### src/rtl/seq_pkg.sv
// Shared opcodes, state/ALU encodings and bus-source indices for the Mini-SRC
// control-step sequencer.
package seq_pkg;

  localparam int BUS_SRCS = 24;
  localparam int NREGS    = 16;

  localparam logic [4:0] ADD  = 5'd3;
  localparam logic [4:0] SUB  = 5'd4;
  localparam logic [4:0] AND  = 5'd5;
  localparam logic [4:0] OR   = 5'd6;
  localparam logic [4:0] ADDI = 5'd12;
  localparam logic [4:0] ANDI = 5'd13;
  localparam logic [4:0] ORI  = 5'd14;
  localparam logic [4:0] MUL  = 5'd15;
  localparam logic [4:0] DIV  = 5'd16;
  localparam logic [4:0] NOP  = 5'd26;
  localparam logic [4:0] HALT = 5'd27;

  // One-hot bus source positions above the general registers (R0..R15 = 0..15)
  localparam int BUS_HI     = 16;
  localparam int BUS_LO     = 17;
  localparam int BUS_ZHIGH  = 18;
  localparam int BUS_ZLOW   = 19;
  localparam int BUS_PC     = 20;
  localparam int BUS_MDR    = 21;
  localparam int BUS_INPORT = 22;
  localparam int BUS_C      = 23;

  typedef enum logic [3:0] {
    S_IDLE = 4'd0,
    S_T0   = 4'd1,
    S_T1   = 4'd2,
    S_T2   = 4'd3,
    S_T3   = 4'd4,
    S_T4   = 4'd5,
    S_T5   = 4'd6,
    S_T6   = 4'd7,
    S_HALT = 4'd8
  } state_t;

  typedef enum logic [3:0] {
    ALU_NONE = 4'd0,
    ALU_ADD  = 4'd1,
    ALU_SUB  = 4'd2,
    ALU_AND  = 4'd3,
    ALU_OR   = 4'd4,
    ALU_MUL  = 4'd5,
    ALU_DIV  = 4'd6
  } alu_op_t;

  function automatic logic is_alu_op(input logic [4:0] op);
    case (op)
      ADD, SUB, AND, OR, ADDI, ANDI, ORI, MUL, DIV: return 1'b1;
      default:                                      return 1'b0;
    endcase
  endfunction

  function automatic logic is_imm_op(input logic [4:0] op);
    case (op)
      ADDI, ANDI, ORI: return 1'b1;
      default:         return 1'b0;
    endcase
  endfunction

  function automatic logic is_muldiv_op(input logic [4:0] op);
    case (op)
      MUL, DIV: return 1'b1;
      default:  return 1'b0;
    endcase
  endfunction

  function automatic alu_op_t alu_of(input logic [4:0] op);
    case (op)
      ADD, ADDI: return ALU_ADD;
      SUB:       return ALU_SUB;
      AND, ANDI: return ALU_AND;
      OR, ORI:   return ALU_OR;
      MUL:       return ALU_MUL;
      DIV:       return ALU_DIV;
      default:   return ALU_NONE;
    endcase
  endfunction

  function automatic logic [BUS_SRCS-1:0] bus_bit(input int idx);
    return 24'd1 << idx;
  endfunction

endpackage

### src/rtl/reg_field_decode.sv
// 4-bit register field to 16-bit one-hot select.
module reg_field_decode
  import seq_pkg::*;
(
  input  logic [3:0]       field,
  output logic [NREGS-1:0] onehot
);

  always_comb begin
    onehot = 16'd1 << field;
  end

endmodule

### src/rtl/control_sequencer.sv
// Hardwired T0..T6 control-step sequencer for the single-bus Mini-SRC datapath.
// Define SEQ_PERF_CNT_EN to add the cycle_cnt / instr_cnt performance counters.
module control_sequencer
  import seq_pkg::*;
(
  input  logic                clock,
  input  logic                reset_n,
  input  logic                run,
  input  logic [31:0]         ir,
  input  logic                mem_ready,
  output logic [BUS_SRCS-1:0] bus_out_sel,
  output logic [NREGS-1:0]    reg_in,
  output logic                pc_in,
  output logic                ir_in,
  output logic                mar_in,
  output logic                mdr_in,
  output logic                y_in,
  output logic                z_in,
  output logic                hi_in,
  output logic                lo_in,
  output logic                inc_pc,
  output logic                mem_read,
  output logic [3:0]          alu_op,
  output logic                busy,
  output logic                halted,
  output logic                illegal_op
`ifdef SEQ_PERF_CNT_EN
  ,
  output logic [31:0]         cycle_cnt,
  output logic [31:0]         instr_cnt
`endif
);

  state_t            state_q, state_d;
  logic              illegal_q, illegal_d;
  logic [4:0]        op_s;
  logic [3:0]        ra_s, rb_s, rc_s;
  logic [NREGS-1:0]  ra_oh_s, rb_oh_s, rc_oh_s;
  logic              unused_imm_s;

  assign op_s         = ir[31:27];
  assign ra_s         = ir[26:23];
  assign rb_s         = ir[22:19];
  assign rc_s         = ir[18:15];
  assign unused_imm_s = ^ir[14:0];

  reg_field_decode u_dec_ra (.field(ra_s), .onehot(ra_oh_s));
  reg_field_decode u_dec_rb (.field(rb_s), .onehot(rb_oh_s));
  reg_field_decode u_dec_rc (.field(rc_s), .onehot(rc_oh_s));

  always_ff @(posedge clock) begin
    if (!reset_n) begin
      state_q   <= S_IDLE;
      illegal_q <= 1'b0;
    end else begin
      state_q   <= state_d;
      illegal_q <= illegal_d;
    end
  end

  always_comb begin
    state_d   = state_q;
    illegal_d = illegal_q;
    case (state_q)
      S_IDLE: state_d = run ? S_T0 : S_IDLE;
      S_T0:   state_d = S_T1;
      S_T1:   state_d = mem_ready ? S_T2 : S_T1;
      S_T2:   state_d = S_T3;
      S_T3: begin
        if (is_alu_op(op_s)) begin
          state_d = S_T4;
        end else if (op_s == NOP) begin
          state_d = S_IDLE;
        end else if (op_s == HALT) begin
          state_d = S_HALT;
        end else begin
          illegal_d = 1'b1;
          state_d   = S_IDLE;
        end
      end
      S_T4:   state_d = S_T5;
      S_T5:   state_d = is_muldiv_op(op_s) ? S_T6 : S_IDLE;
      S_T6:   state_d = S_IDLE;
      S_HALT: state_d = S_HALT;
      default: state_d = S_IDLE;
    endcase
  end

  // Exactly one bus driver per step; IDLE and HALT leave the bus idling at 0.
  always_comb begin
    bus_out_sel = 24'h000000;
    reg_in      = 16'h0000;
    pc_in       = 1'b0;
    ir_in       = 1'b0;
    mar_in      = 1'b0;
    mdr_in      = 1'b0;
    y_in        = 1'b0;
    z_in        = 1'b0;
    hi_in       = 1'b0;
    lo_in       = 1'b0;
    inc_pc      = 1'b0;
    mem_read    = 1'b0;
    alu_op      = ALU_NONE;
    busy        = (state_q != S_IDLE) && (state_q != S_HALT);
    halted      = (state_q == S_HALT);
    illegal_op  = illegal_q;
    case (state_q)
      S_T0: begin
        bus_out_sel = bus_bit(BUS_PC);
        mar_in      = 1'b1;
        inc_pc      = 1'b1;
        z_in        = 1'b1;
      end
      S_T1: begin
        bus_out_sel = bus_bit(BUS_ZLOW);
        pc_in       = 1'b1;
        mem_read    = 1'b1;
        mdr_in      = mem_ready;
      end
      S_T2: begin
        bus_out_sel = bus_bit(BUS_MDR);
        ir_in       = 1'b1;
      end
      S_T3: begin
        if (is_alu_op(op_s)) begin
          bus_out_sel = {8'h00, rb_oh_s};
          y_in        = 1'b1;
        end else begin
          bus_out_sel = 24'h000000;
        end
      end
      S_T4: begin
        z_in   = 1'b1;
        alu_op = alu_of(op_s);
        if (is_imm_op(op_s)) begin
          bus_out_sel = bus_bit(BUS_C);
        end else begin
          bus_out_sel = {8'h00, rc_oh_s};
        end
      end
      S_T5: begin
        bus_out_sel = bus_bit(BUS_ZLOW);
        if (is_muldiv_op(op_s)) begin
          lo_in = 1'b1;
        end else begin
          reg_in = ra_oh_s;
        end
      end
      S_T6: begin
        bus_out_sel = bus_bit(BUS_ZHIGH);
        hi_in       = 1'b1;
      end
      default: begin
        bus_out_sel = 24'h000000;
      end
    endcase
  end

`ifdef SEQ_PERF_CNT_EN
  logic [31:0] cycle_cnt_q, cycle_cnt_d;
  logic [31:0] instr_cnt_q, instr_cnt_d;
  logic        retire_s;

  // A legal instruction retires on its return to IDLE, or on entry to HALT.
  always_comb begin
    retire_s = ((state_q == S_T3) && ((op_s == NOP) || (op_s == HALT))) ||
               ((state_q == S_T5) && !is_muldiv_op(op_s)) ||
               (state_q == S_T6);
    cycle_cnt_d = busy     ? cycle_cnt_q + 32'd1 : cycle_cnt_q;
    instr_cnt_d = retire_s ? instr_cnt_q + 32'd1 : instr_cnt_q;
  end

  always_ff @(posedge clock) begin
    if (!reset_n) begin
      cycle_cnt_q <= 32'd0;
      instr_cnt_q <= 32'd0;
    end else begin
      cycle_cnt_q <= cycle_cnt_d;
      instr_cnt_q <= instr_cnt_d;
    end
  end

  assign cycle_cnt = cycle_cnt_q;
  assign instr_cnt = instr_cnt_q;
`endif

endmodule

### config.mk
export PLATFORM = ihp-sg13g2
export DESIGN_NAME = control_sequencer
export DESIGN_NICKNAME = d
export VERILOG_FILES = /design/src/rtl/seq_pkg.sv /design/src/rtl/reg_field_decode.sv /design/src/rtl/control_sequencer.sv
export SDC_FILE = /design/constraint.sdc
export NUM_CORES = 1
export LEC_CHECK = 0
export BUFFER_PORTS_ARGS = -buffer_cell sg13g2_buf_2
export CAP_MARGIN = 0
export CORE_MARGIN = 30
export CORE_UTILIZATION = 46
export CTS_CLUSTER_SIZE = 5
export DETAILED_ROUTE_END_ITERATION = 16
export GPL_TIMING_DRIVEN = 0
export PLACE_DENSITY = 0.88
export SKIP_CTS_REPAIR_TIMING = 1
export SLEW_MARGIN = 25
export SYNTH_ARGS = -nofsm -noshare
export SYNTH_HDL_FRONTEND = slang
export SYNTH_SLANG_ARGS = --single-unit
export TNS_END_PERCENT = 100
### constraint.sdc
create_clock -name clock -period 1.7 [get_ports clock]
set_input_delay 0.085 -clock clock [delete_from_list [all_inputs] [get_ports clock]]
set_output_delay 0.085 -clock clock [all_outputs]
set_load 0.02 [all_outputs]
==> results.toml, run 1 <==
[run_status]
status = "completed"

[layout]
syn2layout_area_growth_pct = 44.4
n_fill_cell = 235
fin_util_pct = 70.0
diodes = 0
final_cell_mix = "buf_2 (77), nor2_1 (28), o21ai_1 (18)"
fin_cells = 263
seq_area_um2 = 245
fin_area_um2 = 2640
multi_input_area_um2 = 1360
fin_nets = 300
final_common_cell = "buf_2"
layout-drive-gt1-share_pct = 34.2

[sta]
hold_viol = 0
worst_slew_pin_slew_ns = 0.274
whs_ns = 0.0936
min_period_ns = 1.62
timing.slew.headroom_pct = 89.1
setup_tns_ns = 0
setup_ws_ns = 0.0773
drv_fanout = 0
fin_crit_sh_pct = 95.5
finalSetupViolations = 0
fmax_mhz = 616
fin_worst_skew_ns = 0.00542
drv_slew = 0

[clocking]
cts-buffers-inserted = 3
clkSinkCount = 5
cts_tree = "done"
clk_pin_slew_ns = 0.04
cts_buffer_depth = 2
htreeDepth = 1
clk_latency_ns = 0.15
cts-root-buf = "buf_2"

[worst_setup_path]
r2r_cells = 7
worstPathArrival_ns = 1.54
crit_family = "simple AND/OR/NAND/NOR gates"
critPathSlowestCell = "nand3_1"
end_kind = "output pin"
crit_type = "flip-flop to output pin"
cpMostUsedCell = "nor3_1"
crit_path_max_incr_delay_ns = 0.22
cp_num_buf_inv = 3
startpoint_type = "flip-flop"
cp_max_fo = 8
crit_chain = "buf_16, buf_1, nor2b_2, nand2b_1, nor3_1, nand3_1, nor3_1, buf_2"
critPathRequiredTime_ns = 1.62
cp.depth = 8

[power]
power.density_nw_per_um2 = 141
switchingPower_mw = 0.115
power_mw = 0.374
switching_share_pct = 30.7
internal_power_mw = 0.259
combinationalPowerShare_pct = 36.1
p_leak_nw = 82.4
clkPwrFrac_pct = 18.1
seqPwrFrac_pct = 45.8
ir_drop_v = 0.00249

[placed_design]
post_dp_cell_area_um2 = 2570
dpl.hpwl_um = 5490
placed_cells = 257
place.gp.congestion = 0.563
pre_cts_ws_ns = 0.242
io_buffers = 72

[synthesis]
yosysSeqAreaShare_pct = 13.4
synth_cells = 173
syn_avg_cell_area_um2 = 10.6
yosys-top-cells-area = "dfrbpq_1 (13%), nor2_1 (11%), o21ai_1 (8.9%)"
synthesis.area_um2 = 1830
synth.distinct_cells = 32
synth_top_area_share_pct = 13.4
synth-seq-cells = 5
yosys_warnings = 1
synth_top_cell_by_area = "dfrbpq_1"

[global_route]
grt_max_degree = 9
antenna_found_initial = 0
grt.overflow.total = 0
grt_pass1_wl_um = 9070
grt_usage_pct = 5.30
grt_pass1_vias = 1315

[die]
fp.coreArea_um2 = 3770
chipWidth_um = 123
start_util_pct = 48.5
row_count = 16
tap_cells = 0
ios = 93
dieArea_um2 = 15100
die_height_um = 123

[detailed_routing]
vias = 1387
drt_iter0_drc = 110
routed_via_density = 5.27
dr.pass1.iters = 4
wl_um = 6360
drcViolationCount = 0
routedWlPerCell_um = 24.2
antenna_left = 0

[run]
drv_cap = 0

[min_path]
hold-path-cell-count = 2
hp-class = "input pin to flip-flop"
cell usage after synthesis:
cell type,count
a21o_1,1
a21o_2,1
a21oi_1,9
a22oi_1,2
and2_1,1
and2_2,1
and3_1,4
and4_1,2
buf_1,11
buf_16,1
buf_2,2
buf_8,2
dfrbpq_1,5
inv_1,5
mux2_1,1
nand2_1,17
nand2b_1,13
nand2b_2,1
nand3_1,8
nand3b_1,4
nand4_1,1
nor2_1,28
nor2b_1,6
nor2b_2,2
nor3_1,13
nor4_1,3
nor4_2,2
o21ai_1,18
or2_1,5
or4_1,2
tiehi,1
tielo,1
sequential cells by signal (all words and copies together), names as in the netlist:
signal,flops
state_q,4
illegal_op,1
layer usage:
layer	part of all wire, %	vias up	GRT usage (%)	wire length (um)
Metal5	0	-	0	0
Metal4	2.3	0	0.0889	147
Metal3	41	30	7.98	2630
Metal2	56	600	13.8	3580
Metal1	-	757	-	-
cells by family (layout without fill, tap and decap cells):
family,after synthesis,in the layout,synth area share [%]
other,2,9,0.793
DFF,5,5,13.4
buffers and inverters,21,104,11.9
muxes,1,1,0.991
and+or+nand+nor,113,113,56.9
AOI/OAI and AO/OA,31,31,16.1
power by group through the flow:
| stage | logic [mW] | registers, mW | clock network, mW |
|---|---|---|---|
| after floorplan | 0.0794 | 0.171 | 0 |
| after global placement | 0.129 | 0.173 | 0 |
| after detailed placement | 0.133 | 0.173 | 0 |
| after CTS | 0.134 | 0.171 | 0.0689 |
| after global routing | 0.148 | 0.172 | 0.0764 |
| final | 0.135 | 0.171 | 0.0676 |
final cells by class:
type,instances,share of cell area (%)
Buffer,16,7.21
Clock buffer,3,1.03
Clock inverter,1,0.206
Inverter,5,1.03
Multi-Input combinational cell,145,51.6
Sequential cell,5,9.27
Tie cell,9,2.47
Timing Repair Buffer,79,27.2
worst paths after layout:
path / from / to / slack (ns)
setup reg to reg: state_q[2] / state_q[2] / 0.45
hold / removal: reset_n / illegal_op / 0.09
setup / recovery: state_q[2] / reg_in[12] / 0.08
hold reg to reg: illegal_op / illegal_op / 0.28
(Power assumes the default switching activity.)
==> run 2, diff against run 1 <==
Settings changed: MAX_ROUTING_LAYER set to Metal4.
==> run 2 against run 1 <==
Net effect: global-route usage grew 2.1 points; hold slack better by 0.0014 ns; power shrank 0.16%; first-iteration DRC count is 2.7% lower; flip-flop and latch count stayed put; sequential share of layout area rose by 0.083 points; register-to-register slack better by 0.10 ns; non-clock buffer count is 1 lower; design area is 0.89% lower; largest power group unchanged.
==> results.toml, run 2 (same netlist as run 1, synthesis figures left out) <==
[layout]
final_common_cell = "buf_2"
diodes = 0
syn2layout_area_growth_pct = 43.1
fin_area_um2 = 2620
fin_nets = 299
largest_register_ffs = 4
regMostFlops = "state_q"
multi_input_area_um2 = 1350
n_fill_cell = 239
layout-drive-gt1-share_pct = 34.0
final_cell_mix = "buf_2 (78), nor2_1 (28), o21ai_1 (18)"
seq_area_um2 = 245

[worst_setup_path]
startpoint_type = "flip-flop"
worstPathArrival_ns = 1.47
end_kind = "output pin"
critPathSlowestCell = "dfrbpq_1"
reg2reg_from = "state_q[2]"
crit_chain = "buf_16, buf_2, nor2b_2, and3_1, a21o_2, buf_8, nand3_1, o21ai_1, buf_2"
critPathRequiredTime_ns = 1.62
crit_type = "flip-flop to output pin"
cp_max_fo = 8
critPathLaunch = "state_q[2]"
crit_path_max_incr_delay_ns = 0.21
cpMostUsedCell = "buf_2"

[sta]
worst_slew_pin_slew_ns = 0.222
rsz0062_at_grt = "no"
min_period_ns = 1.56
fin_crit_sh_pct = 91.6
fmax_mhz = 642
fin_worst_skew_ns = 0.00459
setup_tns_ns = 0
timing.slew.headroom_pct = 91.1
drv_fanout = 0
hold_viol = 0
whs_ns = 0.0950
finalSetupViolations = 0
setup_ws_ns = 0.143
drv_slew = 0

[placed_design]
pre_cts_ws_ns = 0.242
post_dp_cell_area_um2 = 2570
dpl.hpwl_um = 5490
place.gp.congestion = 0.702
io_buffers = 72

[detailed_routing]
antenna_left = 0
drt_iter0_drc = 107
wl_um = 6250
drcViolationCount = 0
routedWlPerCell_um = 23.8
dr.pass1.iters = 4
routed_via_density = 5.32
vias = 1394

[clocking]
clk_pin_slew_ns = 0.04
clkSinkCount = 5
htreeDepth = 1
cts-root-buf = "buf_2"
cts_buffer_depth = 2
clk_latency_ns = 0.15
cts_tree = "done"
cts-buffers-inserted = 3

[power]
power_mw = 0.373
ir_drop_v = 0.00259
p_leak_nw = 82.8
power.density_nw_per_um2 = 142

[min_path]
hold_start = "reset_n"
hp-class = "input pin to flip-flop"

[die]
chipWidth_um = 123
row_count = 16
dieArea_um2 = 15100
tap_cells = 0
ios = 93
fp.coreArea_um2 = 3770
die_height_um = 123
start_util_pct = 48.5

[global_route]
grt.overflow.total = 0
antenna_found_initial = 0
grt_pass1_wl_um = 9070
grt_max_degree = 9
grt_pass1_vias = 1330
grt_usage_pct = 7.36

[run_status]
status = "completed"

[run]
drv_cap = 0
run 2: cell count changes in the layout (fill, tap and decap cells not counted):
cell	previous run	this run
buf_1	16	15
buf_2	77	78
buf_4	2	1
nor4_1	2	3
nor4_2	3	2
run 2: path summary, 6_finish.rpt:
kind	to	slack (ns)	depth (start not counted)
worst min-delay path	illegal_op	0.1	2
worst max register to register	state_q[2]	0.55	7
worst max-delay path	bus_out_sel[3]	0.14	9
worst min register to register	illegal_op	0.28	2
run 2: metrics by stage:
stage,std cells,util [%]
final,262,69.4
after global routing,262,69.4
after CTS,261,69.0
after detailed placement,257,68.1
after global placement,252,67.2
after floorplan,180,-
run 2: power by group:
part,internal (mW),switching [mW]
sequential,0.166,0.00586
combinational,0.0570,0.0777
clock,0.0364,0.0306
run 2: layout make-up:
class	count	area share, %
multi-input combinational	145	51.7
timing repair buffer	78	26.9
sequential	5	9.35
buffer	16	7.27
tie	9	2.49
clock buffer	3	1.04
inverter	5	1.04
clock inverter	1	0.208
run 2: routing by layer:
metal	vias to the layer above	global-route usage (%)	wire (um)
Metal5	-	-	0
Metal4	0	0	140
Metal3	24	7.96	2630
Metal2	613	14.0	3470
Metal1	757	-	-
run 2: critical path: cells and delay by family, from the launching register on:
family	cells	cell delay (ns)
simple gates	3	0.45
buf+inv	4	0.42
flops	1	0.21
compound gates	2	0.26
==> run 3, diff against run 2 <==
Settings changed: PLACE_DENSITY 0.88 to not set, PLACE_DENSITY_LB_ADDON set to 0.3.
Clock period 1.7 ns to 1.9 ns, I/O delays scaled along.
==> run 3 against run 2 <==
Net effect: worst setup slack improved by 0.14 ns; die area did not move; wire length rose by 0.45%; via count rose by 0.43%; first-iteration DRC count fell by 44%; hold slack improved by 0.016 ns; critical path type unchanged; utilization fell by 0.43 points.
==> results.toml, run 3 (same netlist as run 1, synthesis figures left out) <==
[power]
power.density_nw_per_um2 = 128
power_mw = 0.332
p_leak_nw = 86.8
ir_drop_v = 0.00229

[detailed_routing]
drcViolationCount = 0
routedWlPerCell_um = 24.0
wl_metal3_um = 3030
dr.pass1.iters = 4
dr_wl_metal4_um = 85
vias = 1400
drt_iter0_drc = 60
antenna_left = 0
routed_via_density = 5.36
wl_um = 6280
routedLengthmetal2_um = 3160

[sta]
finalSetupViolations = 0
drv_fanout = 0
setup_ws_ns = 0.280
setup_tns_ns = 0
timing.slew.headroom_pct = 91.3
drv_slew = 0
hold_viol = 0
min_period_ns = 1.62
rsz0062_at_grt = "no"
fin_worst_skew_ns = 0.0000385
fin_crit_sh_pct = 85.3
worst_slew_pin_slew_ns = 0.219
fmax_mhz = 617
whs_ns = 0.111

[layout]
regMostFlops = "state_q"
multi_input_area_um2 = 1350
diodes = 0
largest_register_ffs = 4
fin_util_pct = 69.0
syn2layout_area_growth_pct = 42.2
fin_area_um2 = 2600
seq_area_um2 = 245
layout-drive-gt1-share_pct = 33.3
fin_cells = 261
final_cell_mix = "buf_2 (77), nor2_1 (28), o21ai_1 (18)"
final_common_cell = "buf_2"
n_fill_cell = 221
fin_nets = 298

[worst_setup_path]
end_kind = "output pin"
cp_max_fo = 8
critPathRequiredTime_ns = 1.80
worstPathArrival_ns = 1.53
reg2reg_from = "state_q[2]"
startpoint_type = "flip-flop"
critPathLaunch = "state_q[2]"
crit_type = "flip-flop to output pin"

[placed_design]
post_dp_cell_area_um2 = 2570
place.gp.congestion = 0.734
pre_cts_ws_ns = 0.439
placed_cells = 257
io_buffers = 72
dpl.hpwl_um = 5540

[run_status]
status = "completed"

[clocking]
cts_tree = "done"
cts-root-buf = "buf_2"
cts_buffer_depth = 2
htreeDepth = 1
clkSinkCount = 5
cts-buffers-inserted = 3
clk_latency_ns = 0.14
clk_pin_slew_ns = 0.04

[die]
dieArea_um2 = 15100
start_util_pct = 48.5
die_height_um = 123
chipWidth_um = 123
row_count = 16
fp.coreArea_um2 = 3770
ios = 93
tap_cells = 0

[global_route]
grt_max_degree = 9
grt.overflow.total = 0
grt_usage_pct = 7.51
grt_pass1_vias = 1375
antenna_found_initial = 0
grt_pass1_wl_um = 9310

[min_path]
hp-class = "input pin to flip-flop"
hold_start = "reset_n"

[run]
drv_cap = 0
-- run 3: per-layer routing --
metal   global-route usage [%]  vias up  share of wire (%)
Metal1                       -      753                  -
Metal2                    13.1      623                 50
Metal3                    8.99       24                 48
Metal4                       0        0                1.4
Metal5                       -        -                  0
-- run 3: cell type report --
class,instances,area share (%)
multi-input cells,145,52.0
repair buffers,77,26.5
flip-flops and latches,5,9.41
plain buffers,16,7.32
tie cells,9,2.51
clock buffers,3,1.05
inverters,5,1.05
clock inverters,1,0.209
-- run 3: path summary, 6_finish.rpt --
path	end	slack, ns	cells past startpoint
max	bus_out_sel[10]	0.28	9
min	illegal_op	0.11	2
max reg2reg	state_q[0]	0.71	8
min reg2reg	illegal_op	0.30	2
-- run 3: report_power, final --
group | switching, mW | internal, mW
Combinational | 0.0690 | 0.0509
Sequential | 0.00483 | 0.148
Clock | 0.0268 | 0.0325
-- run 3: worst max-delay path, cell delays in order, from the launching register on --
cell      delay, ns
dfrbpq_1       0.21
buf_16         0.09
buf_1          0.15
nor2b_2        0.16
and4_1         0.16
a21o_2         0.08
buf_8          0.08
nand3b_1       0.17
o21ai_1        0.15
buf_2          0.14
